`src/rtl/io_stress_test_ctrl.sv`:
```
// I/O stress test sequencer: waits for PLL lock, runs pattern generators, waits for
// checker alignment, soaks for RUN_CYC cycles counting per-link errors, reports verdict.
module io_stress_test_ctrl #(
  parameter int NUM_LINKS    = 4,
  parameter int CNT_W        = 16,
  parameter int SETTLE_CYC   = 16,
  parameter int SYNC_TIMEOUT = 1024,
  parameter int RUN_CYC      = 1000000
) (
  input  logic                       CLK,
  input  logic                       RST,
  input  logic                       start,
  input  logic                       abort,
  input  logic                       pll_lock,
  input  logic [NUM_LINKS-1:0]       link_sync,
  input  logic [NUM_LINKS-1:0]       link_err,
  output logic                       gen_en,
  output logic                       chk_en,
  output logic                       chk_clear,
  output logic                       busy,
  output logic                       done,
  output logic                       pass,
  output logic                       lock_lost,
  output logic [NUM_LINKS-1:0]       fail_mask,
  output logic [NUM_LINKS*CNT_W-1:0] err_cnt
);

  localparam logic [2:0] S_IDLE      = 3'd0;
  localparam logic [2:0] S_WAIT_LOCK = 3'd1;
  localparam logic [2:0] S_CLEAR     = 3'd2;
  localparam logic [2:0] S_SETTLE    = 3'd3;
  localparam logic [2:0] S_WAIT_SYNC = 3'd4;
  localparam logic [2:0] S_RUN       = 3'd5;
  localparam logic [2:0] S_DONE      = 3'd6;

  localparam logic [31:0] SETTLE_LAST  = 32'(SETTLE_CYC - 1);
  localparam logic [31:0] TIMEOUT_LAST = 32'(SYNC_TIMEOUT - 1);
  localparam logic [31:0] RUN_LAST     = 32'(RUN_CYC - 1);

  logic [2:0]                 r_state;
  logic [31:0]                r_cnt;
  logic                       r_gen_en;
  logic                       r_chk_en;
  logic                       r_chk_clear;
  logic                       r_busy;
  logic                       r_done;
  logic                       r_pass;
  logic                       r_lock_lost;
  logic [NUM_LINKS-1:0]       r_fail_mask;
  logic [NUM_LINKS*CNT_W-1:0] r_err_cnt;

  logic [2:0]                 w_state_nxt;
  logic [31:0]                w_cnt_nxt;
  logic                       w_armed;
  logic                       w_sync_to;
  logic                       w_lost_nxt;
  logic [NUM_LINKS-1:0]       w_fail_nxt;
  logic [NUM_LINKS*CNT_W-1:0] w_err_nxt;

  assign w_armed   = (r_state == S_SETTLE) || (r_state == S_WAIT_SYNC) || (r_state == S_RUN);
  assign w_sync_to = (r_state == S_WAIT_SYNC) && pll_lock && !(&link_sync) &&
                     (r_cnt == TIMEOUT_LAST) && !abort;

  // Next-state decode; abort overrides everything, lock loss overrides normal progress.
  always_comb begin
    w_state_nxt = r_state;
    case (r_state)
      S_IDLE:      w_state_nxt = start ? S_WAIT_LOCK : S_IDLE;
      S_WAIT_LOCK: w_state_nxt = pll_lock ? S_CLEAR : S_WAIT_LOCK;
      S_CLEAR:     w_state_nxt = S_SETTLE;
      S_SETTLE: begin
        if (!pll_lock)                 w_state_nxt = S_DONE;
        else if (r_cnt == SETTLE_LAST) w_state_nxt = S_WAIT_SYNC;
        else                           w_state_nxt = S_SETTLE;
      end
      S_WAIT_SYNC: begin
        if (!pll_lock)                  w_state_nxt = S_DONE;
        else if (&link_sync)            w_state_nxt = S_RUN;
        else if (r_cnt == TIMEOUT_LAST) w_state_nxt = S_DONE;
        else                            w_state_nxt = S_WAIT_SYNC;
      end
      S_RUN: begin
        if (!pll_lock)              w_state_nxt = S_DONE;
        else if (r_cnt == RUN_LAST) w_state_nxt = S_DONE;
        else                        w_state_nxt = S_RUN;
      end
      S_DONE:  w_state_nxt = start ? S_WAIT_LOCK : S_DONE;
      default: w_state_nxt = S_IDLE;
    endcase
    if (abort) begin
      w_state_nxt = S_IDLE;
    end else begin
      w_state_nxt = w_state_nxt;
    end
    w_cnt_nxt = (w_state_nxt != r_state) ? 32'd0 : r_cnt + 32'd1;
  end

  // Result bookkeeping: cleared on CLEAR entry, errors only counted while soaking.
  always_comb begin
    w_lost_nxt = r_lock_lost;
    w_fail_nxt = r_fail_mask;
    w_err_nxt  = r_err_cnt;
    if (w_state_nxt == S_CLEAR) begin
      w_lost_nxt = 1'b0;
      w_fail_nxt = '0;
      w_err_nxt  = '0;
    end else begin
      if (w_armed && !pll_lock) begin
        w_lost_nxt = 1'b1;
      end else begin
        w_lost_nxt = r_lock_lost;
      end
      if (w_sync_to) begin
        w_fail_nxt = r_fail_mask | ~link_sync;
      end else begin
        w_fail_nxt = r_fail_mask;
      end
      for (int i = 0; i < NUM_LINKS; i++) begin
        if ((r_state == S_RUN) && link_err[i]) begin
          w_fail_nxt[i] = 1'b1;
          if (r_err_cnt[i*CNT_W +: CNT_W] != {CNT_W{1'b1}}) begin
            w_err_nxt[i*CNT_W +: CNT_W] = r_err_cnt[i*CNT_W +: CNT_W] + CNT_W'(1);
          end else begin
            w_err_nxt[i*CNT_W +: CNT_W] = r_err_cnt[i*CNT_W +: CNT_W];
          end
        end else begin
          w_err_nxt[i*CNT_W +: CNT_W] = r_err_cnt[i*CNT_W +: CNT_W];
        end
      end
    end
  end

  // State, counters and registered outputs decoded from the state being entered.
  always_ff @(posedge CLK) begin
    if (RST) begin
      r_state     <= S_IDLE;
      r_cnt       <= 32'd0;
      r_gen_en    <= 1'b0;
      r_chk_en    <= 1'b0;
      r_chk_clear <= 1'b0;
      r_busy      <= 1'b0;
      r_done      <= 1'b0;
      r_pass      <= 1'b0;
      r_lock_lost <= 1'b0;
      r_fail_mask <= '0;
      r_err_cnt   <= '0;
    end else begin
      r_state     <= w_state_nxt;
      r_cnt       <= w_cnt_nxt;
      r_gen_en    <= (w_state_nxt == S_SETTLE) || (w_state_nxt == S_WAIT_SYNC) ||
                     (w_state_nxt == S_RUN);
      r_chk_en    <= (w_state_nxt == S_WAIT_SYNC) || (w_state_nxt == S_RUN);
      r_chk_clear <= (w_state_nxt == S_CLEAR);
      r_busy      <= (w_state_nxt != S_IDLE) && (w_state_nxt != S_DONE);
      r_done      <= (w_state_nxt == S_DONE);
      r_pass      <= (w_state_nxt == S_DONE) && (w_fail_nxt == '0) && !w_lost_nxt;
      r_lock_lost <= w_lost_nxt;
      r_fail_mask <= w_fail_nxt;
      r_err_cnt   <= w_err_nxt;
    end
  end

  assign gen_en    = r_gen_en;
  assign chk_en    = r_chk_en;
  assign chk_clear = r_chk_clear;
  assign busy      = r_busy;
  assign done      = r_done;
  assign pass      = r_pass;
  assign lock_lost = r_lock_lost;
  assign fail_mask = r_fail_mask;
  assign err_cnt   = r_err_cnt;

endmodule
```
`config.mk`:
```
export PLATFORM = ihp-sg13g2
export DESIGN_NAME = io_stress_test_ctrl
export DESIGN_NICKNAME = d
export VERILOG_FILES = /design/src/rtl/io_stress_test_ctrl.sv
export SDC_FILE = /design/constraint.sdc
export NUM_CORES = 1
export LEC_CHECK = 0
export BUFFER_PORTS_ARGS = -buffer_cell sg13g2_buf_2
export CAP_MARGIN = 25
export CORE_MARGIN = 24
export CORE_UTILIZATION = 35
export DETAILED_ROUTE_END_ITERATION = 6
export PLACE_DENSITY = 0.6
export SETUP_SLACK_MARGIN = 0.15
export SYNTH_ARGS = -nofsm -noshare
export SYNTH_HDL_FRONTEND = slang
export SYNTH_SLANG_ARGS = --single-unit
```
`constraint.sdc`:
```
create_clock -name CLK -period 4.8 [get_ports CLK]
set_input_delay 0.96 -clock CLK [delete_from_list [all_inputs] [get_ports CLK]]
set_output_delay 0.96 -clock CLK [all_outputs]
set_load 0.05 [all_outputs]
```
* Word-level counts from Yosys, hierarchy flattened
Cells that the tools add are included.
Cells by class: $add $sub $neg 5, equal/unequal tests 20, multiplexer cells 20, bitwise operators 2, reduce and logical (&&, ||, !) cells 31
Operator list (count):
- $add A16 B1 Y16 const B | 4
- $ne A16 B16 Y1 const B | 4
- $add A32 B1 Y32 const B | 1
- $eq A32 B10 Y1 const B | 1
- $eq A32 B20 Y1 const B | 1
- $eq A32 B4 Y1 const B | 1
- $pmux W3 S7 | 1
- $eq A3 B3 Y1 const B | 6
- $eq A3 B2 Y1 const B | 4
- $logic_and A1 B1 Y1 | 12
- $mux W2 | 6
- $mux W3 | 4
- $mux W4 | 2
- $reduce_and A2 Y1 | 4
- $mux W1 | 7
- $logic_or A1 B1 Y1 | 5
- $logic_not A1 Y1 | 4
- $logic_not A4 Y1 | 1
- $not A4 Y4 | 1
- $or A4 B4 Y4 | 1
- $reduce_and A4 Y1 | 1
- $reduce_or A2 Y1 | 2
- $eq A3 B1 Y1 const B | 1
- $logic_not A3 Y1 | 1
- other kinds (3) | 3
Storage, ports and cells: register bits after elaboration 110, word-level logic and storage cells 92

* Depth between registers and ports, before layout
Gate-level depths: netlist of the first run.
depth in word-level cells 11, mapped depth 13, gate-level depth less buffers 6

* Least setup slack after synthesis of the first run
No wires, ideal clock.
kind input to register, start in pll_lock, end reg r_err_cnt[10], in the netlist err_cnt[10], data arrival time 1.995 ns, setup slack 2.676 ns, stages on the path 11, path buffers 5, path through buf_1 > nor2b_1 > inv_1 > mux4_1 > and3_1 > buf_4 > nor3_2 > buf_8 > buf_16 > buf_16 > nor3_2
On the way: cells in the longest elaborated chain, start to end 5
RTL lines:
- start, declared | RTL line 14 | input logic pll_lock,
- $mux W2 (tied with other cells) | RTL line 83 | if (!pll_lock) w_state_nxt = S_DONE;
- $pmux W3 S7 (*) | RTL line 67 | case (r_state)
- $mux W3 (*) | RTL line 90 | if (abort) begin
- $eq A3 B2 Y1 (*) | RTL line 103 | if (w_state_nxt == S_CLEAR) begin
- $reduce_or A2 Y1 (no source line) (*)
- end signal, assigned | RTL line 159 | r_err_cnt <= w_err_nxt;
- end, declared | RTL line 50 | logic [NUM_LINKS*CNT_W-1:0] r_err_cnt;
Mark *: on every way between the ends. The rest lies on a longest branch, timed or not. A chain may end at the register's enable or synchronous reset.

* Final worst setup path of the first run
start in link_sync[0], end reg r_err_cnt[33], in the netlist err_cnt[33]
On the way: cells in the longest elaborated chain, start to end 7
RTL lines:
- start, declared | RTL line 15 | input logic [NUM_LINKS-1:0] link_sync,
- $reduce_and A4 Y1 | RTL line 78 | else if (&link_sync) w_state_nxt = S_RUN;
- $mux W2 | RTL line 78
- $mux W2 | RTL line 77 | if (!pll_lock) w_state_nxt = S_DONE;
- $pmux W3 S7 | RTL line 67
- $mux W3 | RTL line 90
- $eq A3 B2 Y1 | RTL line 103
- $reduce_or A2 Y1 (no source line)
No other way between the ends.

==> flow_summary.yaml, run 1 <==
clocking:
  clockRootBuffer: "buf_8"
  ctsResizeCount: 0
  clock_latency_ns: 0.30
  htreeDepth: 4
  hold_buffers: 0
  cts_buffer_depth: 2
  cts_tree: "built"
  cts_made_buffers: 17
  cts_setup_buffers: 0
  cts.clk_slew.worst_paths_ns: 0.03
  cts.sinks: 110
timing:
  fin_crit_ns: 2.455
  tightest_slew_ns: 0.4008
  finalMaxSlewViolations: 0
  rsz0062_at_grt: "false"
  setup_violations: 0
  finalHoldViolCount: 0
  skew_ns: 0.008494
  fmax_ghz: 0.4073
  finalCritPeriodShare_pct: 51.15
  tns_ns: 0
  drv_fanout: 1
  slew_headroom_pct: 84.02
  whs_ns: 0.3136
setup_path:
  max_stage_delay_ns: 0.24
  required_ns: 4.98
  cp-start-kind: "input pin"
  r2r_slack_ns: 2.62
  endpoint_kind: "register"
  arrival_ns: 2.64
  r2r_cells: 9
  timing.rr.end: "err_cnt[33]"
  cpMostUsedCell: "buf_1"
  critPathSlowestCell: "nand4_1"
  crit_type: "input pin to register"
  cp_cell_sequence: "buf_2 > and4_1 > nor4_1 > nand4_1 > and3_1 > nor3_2 > buf_1 > buf_1 > buf_1 > nor3_1"
  r2r_start: "r_cnt[16]"
  path_max_fanout: 8
global_routing:
  grt-ovfl-total: 0
  antenna_found_initial: 0
  grt_max_degree: 17
  grt_pass1_vias: 5253
  globalRouteTotalUtil_pct: 5.563
  grt_pass1_wl_microns: 33410
synthesis:
  synth_seq_area_share_pct: 48.00
  ys_ff_latch: 110
  synth_ff_type: "dfrbpq_1"
  yosysWarnings: 1
  synth_cell_types: 36
  synth_top_area_share_pct: 48.00
  syn_area_sq_um: 11230
  synth.most_common_cell: "dfrbpq_1"
  synth_top_area_cell: "dfrbpq_1"
  synth_commonest_cells: "dfrbpq_1 (110), nor3_1 (74), nor4_1 (53)"
  synth_area_leaders: "dfrbpq_1 (48%), nor3_1 (6.0%), xnor2_1 (5.9%)"
  syn_avg_cell_area_sq_um: 17.32
  netlist_instances: 648
power:
  p_leak_nw: 1169
  powerDensity_nw_per_um2: 155.6
  worst_ir_drop_vdd_mv: 4.150
die:
  io_pins: 88
  die_w_microns: 227.1
  start_util_pct: 36.06
  taps: 0
  rows: 46
  die_area_sq_um: 51570
  fp.coreArea_sq_um: 31130
  die_y_microns: 227.1
status:
  violations: "max-fanout violations"
  status: "complete, but fails checks"
worst_hold_path:
  min_to: "err_cnt[63]"
  hold_depth: 2
  hold_start: "err_cnt[63]"
  hold_class: "register to register"
routing:
  drt_iter0_drc: 197
  ant_nets: 0
  wl_metal4_microns: 362
  drc: 0
  vias: 4977
  wl_microns: 21160
  wl_metal2_microns: 11330
  drtPass1Iterations: 4
  wl_metal3_microns: 9459
  post_drt_wl_per_cell_microns: 24.80
  vias_per_cell: 5.835
placed_design:
  dp_hpwl_microns: 16730
  numPortBuffers: 87
  place.gp.congestion: 0.5182
run:
  drv_cap: 0
final_layout:
  syn2layout_area_growth_pct: 17.55
  antenna_cells: 0
  final_util_pct: 42.39
  finalNetCount: 866
  drive_gt1_share_pct: 14.30
[worst max path at each step]
stage                  from     endpoint
2_1_floorplan      pll_lock  err_cnt[10]
3_3_place_gp   link_sync[0]  err_cnt[40]
3_5_place_dp   link_sync[0]  err_cnt[33]
4_1_cts        link_sync[0]  err_cnt[33]
5_1_grt        link_sync[0]  err_cnt[35]
6_report       link_sync[0]  err_cnt[33]
[layout make-up]
type,count,area (sq um)
Clock inverter,2,10.89
Multi-Input combinational cell,454,4988
Inverter,32,174.2
Clock buffer,17,749.3
Sequential cell,110,5389
Timing Repair Buffer,128,1087
Tie cell,110,798.3
Fill cell,1930,17940
[kinds of logic after synthesis]
logic type | share of synthesized area [%]
buffers and inverters | 7.500
other | 0.06465
XOR/XNOR | 10.99
AO/OA/AOI/OAI | 3.297
flip-flops | 48.00
multiplexers | 0.3394
AND/OR/NAND/NOR | 29.80
[through the flow]
step | area [sq um] | cells | setup WS (ns) | total power [mW]
after floorplan | 12020 | 757 | 2.676 | 1.297
after global placement | 12440 | 834 | 2.108 | 1.306
after detailed placement | 12440 | 834 | 2.046 | 1.306
after CTS | 13200 | 853 | 2.379 | 2.070
after global routing | 13200 | 853 | 2.235 | 2.109
final | 13200 | 853 | 2.345 | 2.054
[worst max-delay path, delay by kind of cell]
family                 cells  cell delay (ns)
AND/OR/NAND/NOR            6             1.03
buffers and inverters      4             0.64
[power by group]
part / total (mW) / internal, mW / switching, mW
Clock: 0.759 / 0.500 / 0.257
Sequential: 1.25 / 1.24 / 0.00212
Combinational: 0.0491 / 0.0117 / 0.0373
Total: 2.05 / 1.76 / 0.297
[layer usage]
| layer | global-route usage [%] | part of all wire, % | vias up |
|---|---|---|---|
| Metal5 | 0 | 0.038 | - |
| Metal4 | 0.2044 | 1.7 | 4 |
| Metal3 | 9.006 | 45 | 65 |
| Metal2 | 13.53 | 54 | 2220 |
| Metal1 | - | - | 2688 |
[flip-flops by register name (all words and copies together) (netlist names)]
name,cells
err_cnt,64
r_cnt,32
fail_mask,4
r_state,3
busy,1
chk_clear,1
chk_en,1
done,1
gen_en,1
lock_lost,1
pass,1
[cell usage in the layout, fill, tap and decap left out, types with 28 or more instances in the layout]
| cell type | n |
|---|---|
| nand2_1 | 28 |
| nor3_1 | 74 |
| xor2_1 | 39 |
| xnor2_1 | 46 |
| nor4_1 | 53 |
| tiehi | 110 |
| inv_1 | 34 |
| nand3_1 | 31 |
| nor2_1 | 32 |
| dfrbpq_1 | 110 |
| buf_1 | 41 |
| buf_2 | 87 |
| nand4_1 | 32 |
(Power assumes the default switching activity.)
==> run 2, diff against run 1 <==
==> constraint.sdc (replaced) <==
create_clock -name CLK -period 2.3 [get_ports CLK]
set_input_delay 0.46 -clock CLK [delete_from_list [all_inputs] [get_ports CLK]]
set_output_delay 0.46 -clock CLK [all_outputs]
set_load 0.05 [all_outputs]
==> flow_summary.yaml, run 2 (synthesis results as in run 1) <==
status:
  status: "complete, but fails checks"
  violations: "max-fanout violations"
final_layout:
  post-route-cell-area_sq_um: 13280
  fillers: 1953
  drive_gt1_share_pct: 14.60
  largest_reg_flops: 64
  final_util_pct: 42.67
  syn2layout_area_growth_pct: 18.33
  finalNetCount: 876
  antenna_cells: 0
  most-common-layout-cells: "dfrbpq_1 (110), tiehi (110), buf_2 (89)"
timing:
  whs_ns: 0.3113
  slew_headroom_pct: 83.40
  tightest_slew_ns: 0.4162
  skew_ns: 0.02194
  setup_violations: 0
  finalHoldViolCount: 0
  finalCritPeriodShare_pct: 83.23
  tns_ns: 0
  rsz0062_at_grt: "false"
  finalMaxSlewViolations: 0
  drv_fanout: 1
  fin_crit_ns: 1.914
  fmax_ghz: 0.5224
setup_path:
  r2r_start: "r_cnt[16]"
  r2r_cells: 8
  required_ns: 2.47
  endpoint_kind: "register"
  cp-start-kind: "register"
  arrival_ns: 2.08
  path_max_fanout: 8
  crit_type: "register to register"
  r2r_slack_ns: 0.39
  timing.rr.end: "r_cnt[28]"
die:
  start_util_pct: 36.06
  taps: 0
  fp.coreArea_sq_um: 31130
  die_area_sq_um: 51570
  die_y_microns: 227.1
  rows: 46
  die_w_microns: 227.1
  io_pins: 88
routing:
  drtPass1Iterations: 4
  vias_per_cell: 5.710
  drt_iter0_drc: 188
  wl_microns: 21290
  drc: 0
  post_drt_wl_per_cell_microns: 24.67
  vias: 4928
  ant_nets: 0
placed_design:
  dpl_cell_area_sq_um: 12490
  place.gp.congestion: 0.5174
  dp_hpwl_microns: 16710
  numPortBuffers: 87
power:
  worst_ir_drop_vdd_mv: 4.067
  powerDensity_nw_per_um2: 323.4
  p_leak_nw: 1161
  total_power_mw: 4.296
global_routing:
  grt_pass1_wl_microns: 33130
  grt-ovfl-total: 0
  grt_pass1_vias: 5135
  globalRouteTotalUtil_pct: 5.510
  grt_max_degree: 17
  antenna_found_initial: 0
worst_hold_path:
  hold_class: "register to register"
  hold_start: "err_cnt[63]"
  hold_depth: 2
  min_to: "err_cnt[63]"
clocking:
  clock_latency_ns: 0.31
  cts.sinks: 110
  cts.clk_slew.worst_paths_ns: 0.03
  clockRootBuffer: "buf_8"
  hold_buffers: 0
  cts_made_buffers: 17
  cts_tree: "built"
  cts_buffer_depth: 2
  htreeDepth: 4
run:
  drv_cap: 0
-- run 2: metrics by stage --
stage | cells | setup WS [ns]
after floorplan | 757 | 0.6756
after global placement | 841 | 0.3128
after detailed placement | 841 | 0.2900
after CTS | 860 | 0.2773
after global routing | 863 | 0.1811
final | 863 | 0.3856
-- run 2: repair_timing --
action | CTS | global route
endpoints found under the setup margin | 0 | 33
resized for setup | 0 | 1
setup buffers | 0 | 3
-- run 2: how the worst max path moves through the flow --
stage                from           to  slack (ns)  cells past startpoint
2_1_floorplan    pll_lock  err_cnt[10]        0.68                     11
3_3_place_gp   r_state[0]  err_cnt[19]        0.31                      7
3_5_place_dp   r_state[0]  err_cnt[19]        0.29                      7
4_1_cts        r_state[0]  err_cnt[19]        0.28                      7
5_1_grt         r_cnt[18]    r_cnt[28]        0.18                      8
6_report        r_cnt[16]    r_cnt[28]        0.39                      8
-- run 2: report_power, final --
part           internal, mW  total (mW)  switching (mW)
combinational        0.0261       0.104          0.0782
clock                  1.05        1.59           0.546
sequential             2.60        2.60         0.00437
-- run 2: worst max-delay path: stages (launching register included) --
cell      delay [ns]
dfrbpq_1        0.24
nand4_1         0.24
nor4_1          0.28
nand4_1         0.21
and3_1          0.20
o21ai_1         0.15
buf_1           0.20
buf_1           0.18
nor4_1          0.07
-- run 2: area by class of cell --
class	count	area [sq um]	share of cell area (%)
Clock buffer	17	749.3	5.641
Clock inverter	2	10.89	0.08196
Inverter	32	174.2	1.311
Multi-Input combinational cell	454	4991	37.58
Sequential cell	110	5389	40.57
Tie cell	110	798.3	6.010
Timing Repair Buffer	138	1170	8.810
-- run 2: routing by layer --
layer	global-route usage [%]	wire length, microns	vias to the layer above
Metal4	0	306	0
Metal1	-	-	2708
Metal5	0	0	-
Metal3	9.165	9646	45
Metal2	13.30	11340	2175
==> run 3, diff against run 2 <==
--- a/config.mk
+++ b/config.mk
@@ -10,7 +10,7 @@
 export CORE_MARGIN = 24
 export CORE_UTILIZATION = 35
 export DETAILED_ROUTE_END_ITERATION = 6
-export PLACE_DENSITY = 0.6
+export PLACE_DENSITY = 0.62
 export SETUP_SLACK_MARGIN = 0.15
 export SYNTH_ARGS = -nofsm -noshare
 export SYNTH_HDL_FRONTEND = slang
==> constraint.sdc (replaced) <==
create_clock -name CLK -period 1.63 [get_ports CLK]
set_input_delay 0.326 -clock CLK [delete_from_list [all_inputs] [get_ports CLK]]
set_output_delay 0.326 -clock CLK [all_outputs]
set_load 0.05 [all_outputs]
==> flow_summary.yaml, run 3 (synthesis results as in run 1) <==
clocking:
  cts.clk_slew.worst_paths_ns: 0.03
  cts_tree: "built"
  clockRootBuffer: "buf_8"
  clock_latency_ns: 0.30
  htreeDepth: 4
  cts_made_buffers: 17
  hold_buffers: 0
  cts.sinks: 110
  cts_buffer_depth: 2
power:
  powerDensity_nw_per_um2: 402.2
  combPwrFrac_pct: 3.9
  sw_frac_of_total_pct: 14.75
  total_power_mw: 6.141
  p_leak_nw: 1075
  worst_ir_drop_vdd_mv: 9.641
  p_clk_share_pct: 36.4
  intPower_mw: 5.234
  power_frac_seq_pct: 59.7
  p_sw_uw: 905.7
final_layout:
  finalNetCount: 950
  fillers: 1835
  antenna_cells: 0
  multi_input_area_sq_um: 5592
  drive_gt1_share_pct: 28.39
  largest_reg_flops: 64
  most-common-layout-cells: "tiehi (110), buf_2 (106), dfrbpq_1 (102)"
  final_cells: 937
  syn2layout_area_growth_pct: 36.01
  final_common_cell: "tiehi"
  ff_latch_area_sq_um: 5403
routing:
  wl_metal2_microns: 12960
  wl_microns: 23240
  post_drt_wl_per_cell_microns: 24.80
  drt_iter0_drc: 223
  wl_metal3_microns: 9823
  vias: 5323
  vias_per_cell: 5.681
  drtPass1Iterations: 4
  top_layer: "Metal4"
  ant_nets: 0
  wl_metal4_microns: 454
  drc: 0
timing:
  whs_ns: 0.2276
  finalCritPeriodShare_pct: 91.38
  finalMaxSlewViolations: 0
  fin_crit_ns: 1.489
  finalHoldViolCount: 0
  drv_fanout: 1
  rsz0062_at_grt: "true"
  slew_headroom_pct: 87.07
  tightest_slew_ns: 0.3242
  setup_violations: 0
  tns_ns: 0
  skew_ns: 0.005693
  setup_ws_ns: 0.1406
  fmax_ghz: 0.6714
setup_path:
  arrival_ns: 1.67
  path_buf_inv: 2
  crit_type: "register to register"
  r2r_cells: 8
  path_max_fanout: 8
  required_ns: 1.81
  critPathSlowestCell: "and4_2"
  crit_cells: 8
  endpoint_kind: "register"
  cp-start-kind: "register"
  cp_cell_sequence: "nor4_2 > and4_2 > nand3_1 > a21o_1 > a221oi_1 > buf_2 > buf_4 > nor4_1"
  cp_top_family: "simple AND/OR/NAND/NOR gates"
  max_stage_delay_ns: 0.25
die:
  die_area_sq_um: 51570
  rows: 46
  fp.coreArea_sq_um: 31130
  start_util_pct: 36.06
  io_pins: 88
  die_y_microns: 227.1
  taps: 0
  die_w_microns: 227.1
worst_hold_path:
  hold_class: "input pin to register"
  hold_depth: 2
placed_design:
  place_ws_ns: 0.03791
  dp_hpwl_microns: 17780
  place.gp.congestion: 0.5327
  numPortBuffers: 87
  dp_cells: 886
global_routing:
  antenna_found_initial: 0
  grt_max_degree: 17
  grt_pass1_wl_microns: 35020
  grt_pass1_vias: 5346
  grt-ovfl-total: 0
  globalRouteTotalUtil_pct: 5.857
status:
  status: "complete, but fails checks"
  violations: "max-fanout violations"
run:
  drv_cap: 0
-- run 3: cell type report --
type                       instances  area share [%]
multi-input combinational        454           36.63
sequential                       110           35.39
timing repair buffer             212           16.64
tie                              110           5.229
clock buffer                      17           4.908
inverter                          32           1.141
clock inverter                     2         0.07130
-- run 3: metrics by stage --
| stage | cell area (sq um) | util (%) |
|---|---|---|
| after floorplan | 12020 | - |
| after global placement | 13170 | 42.29 |
| after detailed placement | 13170 | 42.29 |
| after CTS | 14150 | 45.44 |
| after global routing | 15270 | 49.04 |
| final | 15270 | 49.04 |
-- run 3: worst register-to-register path: cells and delay by family (launching register included) --
| family | cells | stage delay [ns] |
|---|---|---|
| buffers and inverters | 2 | 0.29 |
| and+or+nand+nor | 4 | 0.59 |
| DFF | 1 | 0.19 |
| AOI/OAI and AO/OA | 2 | 0.30 |
-- run 3: power groups by stage --
stage / clock, mW / combinational, mW / sequential (mW)
floorplan: 0 / 0.117 / 3.70
global placement: 0 / 0.185 / 3.70
detailed placement: 0 / 0.186 / 3.70
CTS: 2.29 / 0.194 / 3.67
global route: 2.37 / 0.263 / 3.67
finish: 2.23 / 0.240 / 3.67
-- run 3: path summary, 6_finish.rpt --
check / from / to / slack (ns)
setup reg to reg: r_cnt[30] / r_cnt[4] / 0.14
hold / removal: RST / fail_mask[0] / 0.23
setup / recovery: r_cnt[30] / r_cnt[4] / 0.14
hold reg to reg: err_cnt[31] / err_cnt[31] / 0.33
-- run 3: routing by layer --
layer	vias to the layer above	track usage, %
Metal1	2862	-
Metal2	2385	15.07
Metal3	76	9.012
Metal4	0	0
Metal5	-	0
-- run 3: what timing repair did --
item | in CTS | in global routing
endpoints found under the setup margin | 97 | 105
setup buffers | 15 | 17
cloned | 0 | 0
pin swaps | 17 | 76
resized for setup | 23 | 116
